**src/rtl/tone_player_if.sv**
```systemverilog
// Handshake bundle between the game logic (master) and the tone player (slave).
interface tone_player_if;
  logic       check;
  logic [3:0] sound;
  logic       buzzer;
  logic       busy;
  logic       stop;
  logic [1:0] step;

  modport master (output check, output sound,
                  input  buzzer, input busy, input stop, input step);
  modport slave  (input  check, input  sound,
                  output buzzer, output busy, output stop, output step);
endinterface

```
**src/rtl/tone_player.sv**
```systemverilog
// Piezo tone sequencer: plays scale notes and short jingles on request.
// Define TONE_PLAYER_FAST_EN for shortened simulation timing (half-periods /100).
module tone_player #(
`ifdef TONE_PLAYER_FAST_EN
  parameter int unsigned TONE_LEN = 125_000,
  parameter int unsigned REST_LEN = 25_000,
  parameter int unsigned HP_DIV   = 100
`else
  parameter int unsigned TONE_LEN = 12_500_000,
  parameter int unsigned REST_LEN = 2_500_000,
  parameter int unsigned HP_DIV   = 1
`endif
) (
  input  logic         clk,
  input  logic         reset,
  tone_player_if.slave bus
);

  typedef enum logic [1:0] {IDLE, TONE, REST, DONE} state_t;

  localparam logic [23:0] TONE_LAST = 24'(TONE_LEN - 1);
  localparam logic [23:0] REST_LAST = 24'(REST_LEN - 1);

  state_t      state;
  logic [3:0]  code;
  logic [1:0]  step;
  logic [16:0] hp_cnt;
  logic [23:0] dur_cnt;
  logic        buzzer, busy, stop;
  logic [16:0] half;
  logic [1:0]  last;

  // Note index: 0=do 1=re 2=mi 3=fa 4=so 5=la 6=ti 7=high-do
  function automatic logic [2:0] note_of(input logic [3:0] c, input logic [1:0] s);
    case (c)
      4'd9:    note_of = (s == 2'd0) ? 3'd3 : 3'd0;
      4'd10:   case (s)
                 2'd0:    note_of = 3'd0;
                 2'd1:    note_of = 3'd2;
                 default: note_of = 3'd4;
               endcase
      4'd11:   case (s)
                 2'd0:    note_of = 3'd0;
                 2'd1:    note_of = 3'd2;
                 2'd2:    note_of = 3'd4;
                 default: note_of = 3'd7;
               endcase
      4'd12:   case (s)
                 2'd0:    note_of = 3'd4;
                 2'd1:    note_of = 3'd3;
                 2'd2:    note_of = 3'd2;
                 default: note_of = 3'd0;
               endcase
      default: note_of = 3'(c - 4'd1);
    endcase
  endfunction

  function automatic logic [1:0] last_of(input logic [3:0] c);
    case (c)
      4'd9:          last_of = 2'd1;
      4'd10:         last_of = 2'd2;
      4'd11, 4'd12:  last_of = 2'd3;
      default:       last_of = 2'd0;
    endcase
  endfunction

  function automatic logic [16:0] half_of(input logic [2:0] n);
    case (n)
      3'd0:    half_of = 17'(95420 / HP_DIV);
      3'd1:    half_of = 17'(85034 / HP_DIV);
      3'd2:    half_of = 17'(75758 / HP_DIV);
      3'd3:    half_of = 17'(71633 / HP_DIV);
      3'd4:    half_of = 17'(63776 / HP_DIV);
      3'd5:    half_of = 17'(56818 / HP_DIV);
      3'd6:    half_of = 17'(50607 / HP_DIV);
      default: half_of = 17'(47801 / HP_DIV);
    endcase
  endfunction

  always_comb begin
    half = half_of(note_of(code, step));
    last = last_of(code);
  end

  always_ff @(posedge clk or negedge reset) begin
    if (!reset) begin
      state   <= IDLE;
      code    <= 4'd0;
      step    <= 2'd0;
      hp_cnt  <= 17'd0;
      dur_cnt <= 24'd0;
      buzzer  <= 1'b0;
      busy    <= 1'b0;
      stop    <= 1'b0;
    end else begin
      case (state)
        IDLE: begin
          buzzer  <= 1'b0;
          step    <= 2'd0;
          stop    <= 1'b0;
          hp_cnt  <= 17'd0;
          dur_cnt <= 24'd0;
          if (bus.check) begin
            code <= bus.sound;
            if (bus.sound != 4'd0 && bus.sound <= 4'd12) begin
              state <= TONE;
              busy  <= 1'b1;
            end else begin
              state <= DONE;
              stop  <= 1'b1;
            end
          end
        end
        TONE: begin
          // End of the note wins over a coincident half-period toggle.
          if (dur_cnt == TONE_LAST) begin
            state   <= REST;
            buzzer  <= 1'b0;
            dur_cnt <= 24'd0;
            hp_cnt  <= 17'd0;
          end else begin
            dur_cnt <= dur_cnt + 24'd1;
            if (hp_cnt == half - 17'd1) begin
              hp_cnt <= 17'd0;
              buzzer <= ~buzzer;
            end else begin
              hp_cnt <= hp_cnt + 17'd1;
            end
          end
        end
        REST: begin
          if (dur_cnt == REST_LAST) begin
            dur_cnt <= 24'd0;
            hp_cnt  <= 17'd0;
            if (step == last) begin
              state <= DONE;
              busy  <= 1'b0;
              stop  <= 1'b1;
            end else begin
              step  <= step + 2'd1;
              state <= TONE;
            end
          end else begin
            dur_cnt <= dur_cnt + 24'd1;
          end
        end
        DONE: begin
          state <= IDLE;
          stop  <= 1'b0;
          step  <= 2'd0;
        end
      endcase
    end
  end

  assign bus.buzzer = buzzer;
  assign bus.busy   = busy;
  assign bus.stop   = stop;
  assign bus.step   = step;

endmodule

```
**src/flat_wrapper.sv**
```systemverilog
// flat-port wrapper written by rule: the top's interface ports become plain ports
module tone_player_flat 
#(

  parameter int unsigned TONE_LEN = 12_500_000,
  parameter int unsigned REST_LEN = 2_500_000,
  parameter int unsigned HP_DIV   = 1

)
  (clk, reset, bus_check, bus_sound, bus_buzzer, bus_busy, bus_stop, bus_step);
  tone_player_if bus_i ();
  input  logic clk;
  input  logic reset;
  input wire logic [$bits(bus_i.check)-1:0] bus_check;
  input wire logic [$bits(bus_i.sound)-1:0] bus_sound;
  output wire logic [$bits(bus_i.buzzer)-1:0] bus_buzzer;
  output wire logic [$bits(bus_i.busy)-1:0] bus_busy;
  output wire logic [$bits(bus_i.stop)-1:0] bus_stop;
  output wire logic [$bits(bus_i.step)-1:0] bus_step;
  assign bus_i.check = bus_check;
  assign bus_i.sound = bus_sound;
  assign bus_buzzer = bus_i.buzzer;
  assign bus_busy = bus_i.busy;
  assign bus_stop = bus_i.stop;
  assign bus_step = bus_i.step;
  tone_player #(.TONE_LEN(TONE_LEN), .REST_LEN(REST_LEN), .HP_DIV(HP_DIV)) u_core (.clk(clk), .reset(reset), .bus(bus_i));
endmodule
```
**config.mk**
```make
export PLATFORM = ihp-sg13g2
export DESIGN_NAME = tone_player_flat
export DESIGN_NICKNAME = d
export VERILOG_FILES = /design/src/rtl/tone_player_if.sv /design/src/rtl/tone_player.sv /design/src/flat_wrapper.sv
export SDC_FILE = /design/constraint.sdc
export NUM_CORES = 1
export LEC_CHECK = 0
export BUFFER_PORTS_ARGS = -buffer_cell sg13g2_buf_2
export CAP_MARGIN = 15
export CORE_ASPECT_RATIO = 1.5
export CORE_MARGIN = 20
export CORE_UTILIZATION = 57
export CTS_BUF_LIST = sg13g2_buf_16
export DETAILED_ROUTE_END_ITERATION = 8
export GPL_TIMING_DRIVEN = 0
export MAX_ROUTING_LAYER = Metal4
export PLACE_DENSITY = 0.84
export SLEW_MARGIN = 20
export SYNTH_ARGS = -nofsm -noshare
export SYNTH_HDL_FRONTEND = slang
export SYNTH_SLANG_ARGS = --single-unit
```
**constraint.sdc**
```tcl
create_clock -name clk -period 1.8 [get_ports clk]
set_clock_uncertainty 0.2 [all_clocks]
set_input_delay 0.36 -clock clk [delete_from_list [all_inputs] [get_ports clk]]
set_output_delay 0.36 -clock clk [all_outputs]
set_load 0.01 [all_outputs]
```
Word-level counts from Yosys, hierarchy flattened
Cells that the tools add are included.
{"block": "totals", "regBits": 52, "latch_bits": 0, "ramBits": 0, "rom_bits": 0, "input_bits": 7, "output_inout_bits": 5, "wordCells": 96, "mem_count": 0}
{"block": "op_classes", "n_addsub": 5, "mul": 0, "div": 0, "magnitude_cmp": 1, "eq_ne": 26, "shifts": 0, "n_mux": 36, "n_bitwise": 1, "reduce_logical": 19}
{"operator": "$pmux 17 s7", "n": 1}
{"operator": "$pmux 24 s3", "n": 1}
{"operator": "$mux 17", "n": 3}
{"operator": "$pmux 17 s3", "n": 1}
{"operator": "$mux 24", "n": 2}
{"operator": "$add 24x1->24 const B", "n": 1}
{"operator": "$eq 24x22->1 const B", "n": 1}
{"operator": "$eq 24x24->1 const B", "n": 1}
{"operator": "$pmux 3 s3", "n": 2}
{"operator": "$add 17x1->17 const B", "n": 1}
{"operator": "$eq 17x17->1", "n": 1}
{"operator": "$sub 17x1->17 const B", "n": 1}
{"operator": "$eq 4x4->1 const B", "n": 4}
{"operator": "$mux 2", "n": 8}
{"operator": "$pmux 3 s4", "n": 1}
{"operator": "$mux 1", "n": 10}
{"operator": "$eq 3x3->1 const B", "n": 3}
{"operator": "$reduce_and 3->1", "n": 3}
{"operator": "$ne 2x1->1 const B", "n": 4}
{"operator": "$pmux 2 s4", "n": 1}
{"operator": "$eq 2x2->1 const B", "n": 3}
{"operator": "$eq 3x2->1 const B", "n": 2}
{"operator": "$pmux 2 s3", "n": 1}
{"operator": "$pmux 3 s2", "n": 1}
{"operator": "other kinds (21)", "n": 31}

Depth between registers and ports, before layout
Gate-level depths: netlist (run 1).
{"block": "depth", "ltp_word": 10, "depth_mapped": 14, "depth_no_buf": 10}

Worst setup path before layout (run 1)
OpenSTA, ideal clock, no wires.
{"block": "synth_timing", "path_type": "reg-to-reg", "from": "register u_core.step[0] (netlist: u_core.bus.step[0])", "to": "register u_core.hp_cnt[10]", "setup_time_ns": 0.129, "t_arrival_ns": 1.591, "path_slack_ns": -0.120, "path_stages_with_launch": 15, "path_buffers": 4, "synth_period_minus_slack_ns": 1.920, "path_cell_list": "dfrbpq_1 buf_4 nor2_1 nand3_1 a21o_1 buf_2 nand2_1 buf_4 mux2_1 a22oi_1 nand4_1 nor3_1 nand2b_1 buf_4 a21oi_1"}
{"block": "synth_via", "elab_chain_cells": 10, "elab_cells_between_ends": 21}
{"item": "start: declaration", "line": "tone_player.sv:26", "rtl": "logic [1:0] step;"}
{"item": "start signal: assignment", "line": "tone_player.sv:140", "rtl": "step <= step + 2'd1;"}
{"item": "$eq 2x2->1 (tied with other cells)", "line": "tone_player.sv:42, tone_player.sv:48"}
{"item": "$pmux 3 s3 (tied with other cells)", "line": "tone_player.sv:48", "rtl": "4'd12: case (s)"}
{"item": "$pmux 3 s4 *", "line": "tone_player.sv:35", "rtl": "case (c)"}
{"item": "$eq 3x3->1 (tied with other cells)", "line": "tone_player.sv:68", "rtl": "case (n)"}
{"item": "$pmux 17 s7 *", "line": "tone_player.sv:68"}
{"item": "$sub 17x1->17 *", "line": "tone_player.sv:123", "rtl": "if (hp_cnt == half - 17'd1) begin"}
{"item": "$eq 17x17->1 *", "line": "tone_player.sv:123"}
{"item": "$mux 17 *", "line": "tone_player.sv:123"}
{"item": "$mux 17 *", "line": "tone_player.sv:116", "rtl": "if (dur_cnt == TONE_LAST) begin"}
{"item": "$pmux 17 s3 *", "line": "tone_player.sv:96", "rtl": "case (state)"}
{"item": "end signal: assignment", "line": "tone_player.sv:127", "rtl": "hp_cnt <= hp_cnt + 17'd1;"}
{"item": "end: declaration", "line": "tone_player.sv:27", "rtl": "logic [16:0] hp_cnt;"}
Every way passes the cells marked *; elsewhere a longest branch is shown, timed or not.
A chain may end at the register's enable or synchronous reset.

Worst setup path in the final report (run 1)
{"block": "layout_timing", "from": "register u_core.step[0] (netlist: u_core.bus.step[0])", "to": "register u_core.hp_cnt[5]"}
Same word-level chain as after synthesis.

==> flow_summary.yaml, run 1 <==
floorplanning:
  start_util_pct: 58.6
  io-pin-count: 12
  die_h_um: 175
  core_um2: 11900
  fp-row-count: 35
  fp.dieArea_um2: 22800
  nWellTaps: 0
  die_w_um: 130
logic_synthesis:
  ys_seq_area_share_pct: 36.6
  synth_ff_type: "dfrbpq_1"
  synthCells: 503
  yosysWarnings: 1
  syn-cell-area_um2: 6960
  ys_seq_elements: 52
  avgSynthCellArea_um2: 13.8
  ys_types: 35
  synth_fp_nets: 510
power_and_ir_drop:
  internal_power_uw: 4250
  p_comb_share_pct: 54.9
  powerDensity_nw_per_um2: 726
  power_frac_clock_pct: 16.7
  totalPowerFinal_uw: 6580
  p_switching_uw: 2320
  p_sw_share_pct: 35.3
  vdd_ir_drop_max_mv: 14.8
  p_leak_uw: 0.259
  seqPwrFrac_pct: 28.3
clocking:
  clockBufferDepth: 2
  htree_levels: 3
  cts_tree: "done"
  cts_made_buffers: 9
  clkSinkCount: 52
  clk_latency_ps: 170
  clkTransAtPathRegs_ps: 30
  hold_buffers: 0
  root_buffer: "buf_16"
worst_setup_path:
  worstPathArrival_ps: 2180
  path_buf_inv: 6
  cp_top_family: "compound AO/OA/AOI/OAI gates"
  path_class: "flop to flop"
  cp.required_ps: 1630
  cpPeakStageDelay_ps: 190
  worstPathMaxFanout: 7
  critical_path.slowest_cell: "dfrbpq_2"
  worstSetupEndpointType: "flop"
  crit_path_cell_trace: "buf_8 -> buf_16 -> nor2_2 -> a221oi_1 -> a22oi_1 -> buf_2 -> buf_1 -> nor2_2 -> nand4_1 -> a22oi_1 -> buf_1 -> nand4_1 -> buf_4 -> a221oi_1 -> o21ai_1"
  cp-start-kind: "flop"
cells_and_area:
  multi_input_area_um2: 4030
  regArea_um2: 2560
  layout_commonest_cell: "buf_1"
  final_util_pct: 76.2
  drive_gt1_share_pct: 22.5
  antennaDiodeCount: 0
  fin_area_um2: 9050
  nFillCells: 454
  nets: 642
  finalNonFillerCells: 640
  area_growth_pct: 30.2
  final_cell_mix: "buf_1 (100), o21ai_1 (48), dfrbpq_1 (43)"
global_route:
  track_usage_pct: 14.5
  grt_max_degree: 9
  grt.overflow.total: 0
  grt_pass1_wl_mm: 27.3
  antenna_found_initial: 0
  grt_pass1_vias: 4092
place:
  place_inst: 549
  gp_congestion: 0.572
  portBuffers: 11
  dp.final_hpwl_mm: 11.0
  place_area_um2: 7440
timing:
  period_share_pct: 131
  hold_ws_ps: 87.5
  drv_slew: 0
  finalSetupViolCount: 35
  fin_ws_ps: -554
  fmax_mhz: 425
  worstMarginPinSlew_ps: 351
  fin_crit_ps: 2350
  relSlewSlack_pct: 86.0
  hold_viol_final: 0
  grt_setup_unrepaired: "true"
  drv_fanout: 0
routing:
  drtPass1Iterations: 5
  drt-initial-drc-count: 473
  vias_per_cell: 7.22
  routed_wl_mm: 18.2
  drc: 0
  vias: 4619
  drtAntennaViolNets: 0
  wl_per_cell_um: 28.4
run_status:
  violations: "negative setup slack"
  status: "finished with violations"
min_path:
  hold_path_class: "flop to flop"
job:
  max_cap_violations: 0
-- power by group through the flow --
| stage | Combinational, µW | Clock, µW | Sequential, µW |
|---|---|---|---|
| floorplan | 1930 | 0 | 1850 |
| global placement | 2370 | 0 | 1860 |
| detailed placement | 2580 | 0 | 1860 |
| CTS | 3200 | 1100 | 1860 |
| global route | 3810 | 1150 | 1880 |
| finish | 3610 | 1100 | 1860 |
-- worst register-to-register path, delay by kind of cell, from the launching register on --
kind	cells	stage delay [ps]
flops	1	190
compound gates	5	750
simple gates	4	490
buf+inv	6	600
-- flip-flops by register name (all words and copies together), names as in the netlist --
register	count
u_core.bus.stop	1
u_core.state	2
u_core.bus.busy	1
u_core.bus.buzzer	1
u_core.bus.step	2
u_core.hp_cnt	17
u_core.dur_cnt	24
u_core.code	4
-- synth_stat cells, types with 11 or more instances --
| cell | count | area [µm²] |
|---|---|---|
| buf_1 | 21 | 152 |
| a221oi_1 | 11 | 160 |
| a21oi_1 | 34 | 308 |
| nor2_1 | 36 | 261 |
| and2_1 | 15 | 136 |
| o21ai_1 | 48 | 435 |
| nand2b_1 | 13 | 118 |
| nand4_1 | 16 | 174 |
| dfrbpq_1 | 52 | 2550 |
| nand3_1 | 40 | 363 |
| nor3_1 | 24 | 218 |
| inv_1 | 26 | 142 |
| a21o_1 | 12 | 152 |
| nand2_1 | 43 | 312 |
-- kinds of logic after synthesis --
| logic type | after synthesis | share of synthesized area [%] |
|---|---|---|
| AOI/OAI and AO/OA | 118 | 17.4 |
| xor gates and xnor gates | 14 | 2.92 |
| buffers and inverters | 70 | 9.03 |
| DFF | 52 | 36.6 |
| muxes | 7 | 1.83 |
| and+or+nand+nor | 242 | 32.2 |
-- final timing paths --
| kind | start | to | slack [ps] | cells past startpoint |
|---|---|---|---|---|
| max | u_core.bus.step[0]$_DFFE_PN0P_ | u_core.hp_cnt[5]$_DFFE_PN0P_ | -550 | 15 |
| max reg2reg | u_core.bus.step[0]$_DFFE_PN0P_ | u_core.hp_cnt[5]$_DFFE_PN0P_ | -550 | 15 |
| min reg2reg | u_core.bus.busy$_DFFE_PN0P_ | u_core.bus.busy$_DFFE_PN0P_ | 90 | 2 |
| min | u_core.bus.busy$_DFFE_PN0P_ | u_core.bus.busy$_DFFE_PN0P_ | 90 | 2 |
| min in group asynchronous | reset | u_core.dur_cnt[15]$_DFFE_PN0P_ | 310 | 2 |
| max in group asynchronous | reset | u_core.hp_cnt[10]$_DFFE_PN0P_ | 550 | 4 |
-- metrics by stage --
stage | setup WS [ps] | setup TNS, ps
3_5_place_dp | -846 | -15890
2_1_floorplan | -30.5 | -229
5_1_grt | -622 | -14220
6_report | -554 | -10580
4_1_cts | -354 | -6190
3_3_place_gp | -317 | -5730
-- layout make-up --
class	instances	area share (%)
inverters	26	1.58
flip-flops and latches	52	28.3
multi-input cells	381	44.5
plain buffers	39	5.33
clock buffers	9	4.51
clock inverters	7	0.421
repair buffers	126	15.3
-- timing repair --
| item | in CTS | in global routing |
|---|---|---|
| setup buffers | 52 | 43 |
| pin swaps | 41 | 49 |
| gates cloned | 0 | 0 |
| setup endpoints to repair | 37 | 39 |
| gates resized for setup | 87 | 29 |
-- layer usage --
layer   vias up  wire length, µm  global-route usage, %
Metal1     2096                -                      -
Metal3      386             5910                   11.3
Metal2     2137             9700                   31.5
Metal5        -                0                      -
Metal4        0             2560                   1.85
Power figures use the tool's default switching activity.
==> run 2: changes to the inputs <==
CORE_ASPECT_RATIO = 0.8   (was 1.5)
==> run 2 against run 1 <==
- the flow still finishes with violations (negative setup slack)
- worst hold slack better by 14 ps
- global-route usage down 0.45 points
- largest power group unchanged
- critical path depth unchanged
- largest cell class unchanged
- via count up 3.9%
- utilization up 2.4 points
- final cell count unchanged
- setup slack worse by 0.51 ps
- clock power about the same
- non-clock buffer count unchanged
- final area up 0.86%
==> flow_summary.yaml, run 2 (synthesis results as in run 1) <==
run_status:
  status: "finished with violations"
  violations: "negative setup slack"
routing:
  drc: 0
  vias_per_cell: 7.50
  drt-initial-drc-count: 673
  drtPass1Iterations: 7
  wl_per_cell_um: 30.5
  wl_metal2_mm: 8.57
  wl_metal3_mm: 7.86
  drtAntennaViolNets: 0
  vias: 4799
  dr_wl_metal4_mm: 3.06
  routed_wl_mm: 19.5
floorplanning:
  die_w_um: 164
  start_util_pct: 59.9
  die_h_um: 139
  fp.dieArea_um2: 22700
  core_um2: 11600
  nWellTaps: 0
  fp-row-count: 25
  io-pin-count: 12
clocking:
  htree_levels: 3
  clockBufferDepth: 2
  root_buffer: "buf_16"
  clkSinkCount: 52
  clk_latency_ps: 170
  cts_made_buffers: 9
  cts_tree: "done"
  clkTransAtPathRegs_ps: 20
cells_and_area:
  layout_commonest_cell: "buf_1"
  final_cell_mix: "buf_1 (97), o21ai_1 (48), dfrbpq_1 (41)"
  regArea_um2: 2570
  multi_input_area_um2: 4040
  area_growth_pct: 31.3
  largest_reg_flops: 24
  antennaDiodeCount: 0
  finalNonFillerCells: 640
  regMostFlops: "u_core.dur_cnt"
  nets: 642
  largest_registers: "u_core.dur_cnt (24), u_core.hp_cnt (17), u_core.code (4)"
  nFillCells: 374
  drive_gt1_share_pct: 24.4
timing:
  grt_setup_unrepaired: "true"
  fmax_mhz: 425
  fin_crit_ps: 2350
  period_share_pct: 131
  relSlewSlack_pct: 84.3
  finalSetupViolCount: 34
  fin_setup_tns_ps: -11000
  drv_fanout: 0
  fin_ws_ps: -554
  hold_viol_final: 0
  worstMarginPinSlew_ps: 393
  drv_slew: 0
global_route:
  track_usage_pct: 14.0
  grt_pass1_wl_mm: 27.1
  grt_pass1_vias: 4148
  grt_max_degree: 9
  antenna_found_initial: 0
  grt.overflow.total: 0
worst_setup_path:
  rr_worst_depth: 15
  startpoint: "u_core.bus.step[0]$_DFFE_PN0P_"
  worstPathMaxFanout: 8
  crit_end: "u_core.bus.buzzer$_DFFE_PN0P_"
  worstSetupEndpointType: "flop"
  worstPathArrival_ps: 2200
  ff2ff_setup_slack_ps: -550
  cp.required_ps: 1650
  path_class: "flop to flop"
  cp-start-kind: "flop"
  reg2reg_from: "u_core.bus.step[0]$_DFFE_PN0P_"
  r2r_end: "u_core.bus.buzzer$_DFFE_PN0P_"
power_and_ir_drop:
  p_sw_share_pct: 36.0
  p_switching_uw: 2450
  totalPowerFinal_uw: 6800
  power_frac_clock_pct: 16.3
  p_leak_uw: 0.253
  seqPwrFrac_pct: 27.3
  internal_power_uw: 4350
  p_comb_share_pct: 56.4
  powerDensity_nw_per_um2: 745
  vdd_ir_drop_max_mv: 16.8
place:
  portBuffers: 11
  gp_congestion: 0.561
  place_inst: 548
  preCtsSetupSlack_ps: -821
  dp.final_hpwl_mm: 10.6
min_path:
  min-delay-start: "u_core.bus.busy$_DFFE_PN0P_"
  holdPathStages: 2
  hold_path_class: "flop to flop"
job:
  max_cap_violations: 0
[run 2: changes by cell type in the layout (fill, tap and decap cells not counted), moves of 3 or more]
cell     delta
inv_1       -3
nand2_2     +5
buf_1       -3
nand2_1     -5
buf_8       +7
[run 2: metrics by stage]
stage                     util, %  hold slack (ps)  instance area (µm²)
after floorplan                 -             80.7                 7080
after global placement       61.9             72.1                 7180
after detailed placement     64.0             80.3                 7430
after CTS                    75.0             86.9                 8710
after global routing         78.6              127                 9130
final                        78.6              102                 9130
[run 2: area by class of cell]
type | instances | share of cell area, %
Inverter | 26 | 1.67
Clock inverter | 7 | 0.417
Timing Repair Buffer | 126 | 15.5
Multi-Input combinational cell | 381 | 44.2
Clock buffer | 9 | 4.47
Buffer | 39 | 5.62
Sequential cell | 52 | 28.1
[run 2: how the worst min path moves through the flow]
stage,endpoint,slack [ps]
floorplan,u_core.dur_cnt[1]$_DFFE_PN0P_,80
global placement,u_core.bus.busy$_DFFE_PN0P_,70
detailed placement,u_core.bus.busy$_DFFE_PN0P_,80
CTS,u_core.bus.busy$_DFFE_PN0P_,90
global route,u_core.bus.busy$_DFFE_PN0P_,130
finish,u_core.bus.busy$_DFFE_PN0P_,100
[run 2: layer usage]
layer   GRT usage (%)  up-vias  part of all wire (%)
Metal2           26.0     2211                    44
Metal4           1.47        0                    16
Metal1              -     2085                     -
Metal5              -        -                     0
Metal3           14.5      503                    40
[run 2: power by group through the flow]
stage,logic [µW],registers (µW),clock network [µW]
after floorplan,1930,1850,0
after global placement,2350,1860,0
after detailed placement,2540,1870,0
after CTS,3220,1850,1100
after global routing,4010,1870,1150
final,3840,1860,1110
[run 2: worst max-delay path: stages, from the launching register on]
cell      delay (ps)
dfrbpq_2         190
buf_8             80
or2_1            110
o21ai_1          230
buf_1            140
a21o_1           140
buf_1            100
nor2_1            60
nor4_1           180
or4_1            180
nand4_1          130
buf_2            120
buf_8             90
nor4_2            90
mux2_1           120
nand2b_1          60
[run 2: what timing repair did]
item                                    4_1_cts  5_1_grt
endpoints found under the setup margin       37       40
pin swaps                                    50       28
setup buffers                                64       31
resized for setup                            92       32
hold buffers                                  0        0
gates cloned                                  0        0
==> run 3: changes to the inputs <==
GPL_TIMING_DRIVEN = 1   (was 0)
==> run 3 against run 2 <==
- the run still ends with negative setup slack unresolved
- total power shrank 6.6%
- via count increased by 4.0%
- sequential cell count is the same
- fmax is 3.9% higher
- critical path depth is the same
- first-iteration DRC count up 2.2%
- final cell count is 4.8% higher
- global-route usage fell by 0.65 points
- critical path type unchanged
==> flow_summary.yaml, run 3 (synthesis results as in run 1) <==
floorplanning:
  start_util_pct: 59.9
  fp-row-count: 25
  die_h_um: 139
  nWellTaps: 0
  fp.dieArea_um2: 22700
  core_um2: 11600
  io-pin-count: 12
  die_w_um: 164
clocking:
  cts_tree: "done"
  hold_buffers: 0
  root_buffer: "buf_16"
  clk_latency_ps: 170
  clkTransAtPathRegs_ps: 30
  htree_levels: 3
  clockBufferDepth: 2
  cts_made_buffers: 9
  clkSinkCount: 52
cells_and_area:
  antennaDiodeCount: 0
  area_growth_pct: 27.9
  largest_registers: "u_core.dur_cnt (24), u_core.hp_cnt (17), u_core.code (4)"
  layout_commonest_cell: "buf_1"
  largest_reg_flops: 24
  drive_gt1_share_pct: 18.3
  final_cell_mix: "buf_1 (147), o21ai_1 (48), dfrbpq_1 (43)"
  fin_area_um2: 8900
  regMostFlops: "u_core.dur_cnt"
  nets: 673
routing:
  wl_metal3_mm: 7.92
  drtPass1Iterations: 4
  drt-initial-drc-count: 688
  wl_metal2_mm: 8.85
  routed_wl_mm: 20.0
  drc: 0
  vias_per_cell: 7.44
  drtAntennaViolNets: 0
  wl_per_cell_um: 29.8
  vias: 4991
  dr_wl_metal4_mm: 3.24
worst_setup_path:
  cpPeakStageDelay_ps: 210
  cp.required_ps: 1640
  critical_path.slowest_cell: "o21ai_1"
  crit_top_cell: "buf_1"
  worstPathArrival_ps: 2100
  path_buf_inv: 7
  worstSetupEndpointType: "flop"
  cp_top_family: "compound AO/OA/AOI/OAI gates"
  crit_path_cell_trace: "inv_1 -> buf_4 -> o21ai_1 -> buf_1 -> a221oi_1 -> buf_1 -> buf_1 -> buf_1 -> a221oi_1 -> o21ai_1 -> and2_1 -> nand4_1 -> buf_4 -> a221oi_1 -> o21ai_1"
  path_class: "flop to flop"
  worstPathMaxFanout: 5
  cp-start-kind: "flop"
global_route:
  antenna_found_initial: 0
  grt_max_degree: 9
  grt.overflow.total: 0
  grt_pass1_vias: 4247
  grt_pass1_wl_mm: 25.9
  track_usage_pct: 13.4
timing:
  fin_crit_ps: 2270
  hold_viol_final: 0
  fmax_mhz: 441
  finalSetupViolCount: 39
  worstMarginPinSlew_ps: 395
  fin_ws_ps: -466
  fin_setup_tns_ps: -10180
  drv_fanout: 0
  drv_slew: 0
  relSlewSlack_pct: 84.3
  grt_setup_unrepaired: "true"
  period_share_pct: 126
place:
  preCtsSetupSlack_ps: -313
  dp.final_hpwl_mm: 11.7
  place_area_um2: 7800
  portBuffers: 11
  gp_congestion: 0.578
power_and_ir_drop:
  powerDensity_nw_per_um2: 714
  vdd_ir_drop_max_mv: 22.5
  p_leak_uw: 0.251
  seqPwrFrac_pct: 29.7
  p_sw_share_pct: 37.5
  p_switching_uw: 2380
  internal_power_uw: 3970
  p_comb_share_pct: 52.9
  power_frac_clock_pct: 17.4
job:
  max_cap_violations: 0
run_status:
  status: "finished with violations"
  violations: "negative setup slack"
min_path:
  hold_path_class: "flop to flop"
[run 3: changes by cell type in the layout (fill, tap and decap cells not counted), moves of 2 or more]
cell	before	now
buf_1	97	147
buf_16	14	9
buf_8	28	15
dfrbpq_1	41	43
dfrbpq_2	11	9
inv_1	29	32
inv_2	3	1
nand2_1	33	38
nand2_2	12	7
nor3_1	15	18
nor3_2	11	8
[run 3: timing repair]
| item | in CTS | in global routing |
|---|---|---|
| setup endpoints to repair | 35 | 40 |
| resized for setup | 35 | 32 |
| setup buffers | 30 | 29 |
| pin swaps | 34 | 30 |
[run 3: worst reg2reg max path: cells and delay by family, from the launching register on]
kind / cells / stage delay [ps]
buffers and inverters: 7 / 640
flip-flops: 1 / 200
AND/OR/NAND/NOR: 2 / 250
AO/OA/AOI/OAI: 6 / 840
[run 3: worst paths after layout]
kind,from,end,slack (ps),cells past startpoint
min in group asynchronous,reset,u_core.dur_cnt[20]$_DFFE_PN0P_,280,1
setup / recovery,u_core.code[3]$_DFFE_PN0P_,u_core.hp_cnt[5]$_DFFE_PN0P_,-470,15
hold / removal,u_core.bus.busy$_DFFE_PN0P_,u_core.bus.busy$_DFFE_PN0P_,100,2
hold reg to reg,u_core.bus.busy$_DFFE_PN0P_,u_core.bus.busy$_DFFE_PN0P_,100,2
setup reg to reg,u_core.code[3]$_DFFE_PN0P_,u_core.hp_cnt[5]$_DFFE_PN0P_,-470,15
max in group asynchronous,reset,u_core.hp_cnt[14]$_DFFE_PN0P_,670,3
[run 3: metal layers]
metal	global-route usage, %	vias to the layer above	part of all wire (%)
Metal1	-	2153	-
Metal3	15.0	559	40
Metal4	1.01	0	16
Metal2	23.7	2279	44
Metal5	-	-	0
[run 3: area by class of cell]
| class | instances | area, µm² |
|---|---|---|
| Clock buffer | 9 | 408 |
| Clock inverter | 7 | 38.1 |
| Fill cell | 416 | 2720 |
| Inverter | 26 | 143 |
| Multi-Input combinational cell | 381 | 3990 |
| Sequential cell | 52 | 2560 |
| Timing Repair Buffer | 196 | 1750 |
[run 3: power groups by stage]
stage | Sequential, µW | Combinational, µW | Clock (µW)
2_1_floorplan | 1850 | 1930 | 0
3_3_place_gp | 1870 | 2560 | 0
3_5_place_dp | 1880 | 2670 | 0
4_1_cts | 1880 | 2890 | 1100
5_1_grt | 1900 | 3520 | 1150
6_report | 1890 | 3360 | 1110
[run 3: stage by stage]
step	cells	hold slack (ps)	total power [µW]	util, %
6_report	671	100	6350	76.6
5_1_grt	671	120	6570	76.6
4_1_cts	650	87.4	5870	74.1
3_5_place_dp	607	80.8	4560	67.2
3_3_place_gp	607	70.5	4440	67.2
2_1_floorplan	503	80.7	3780	-
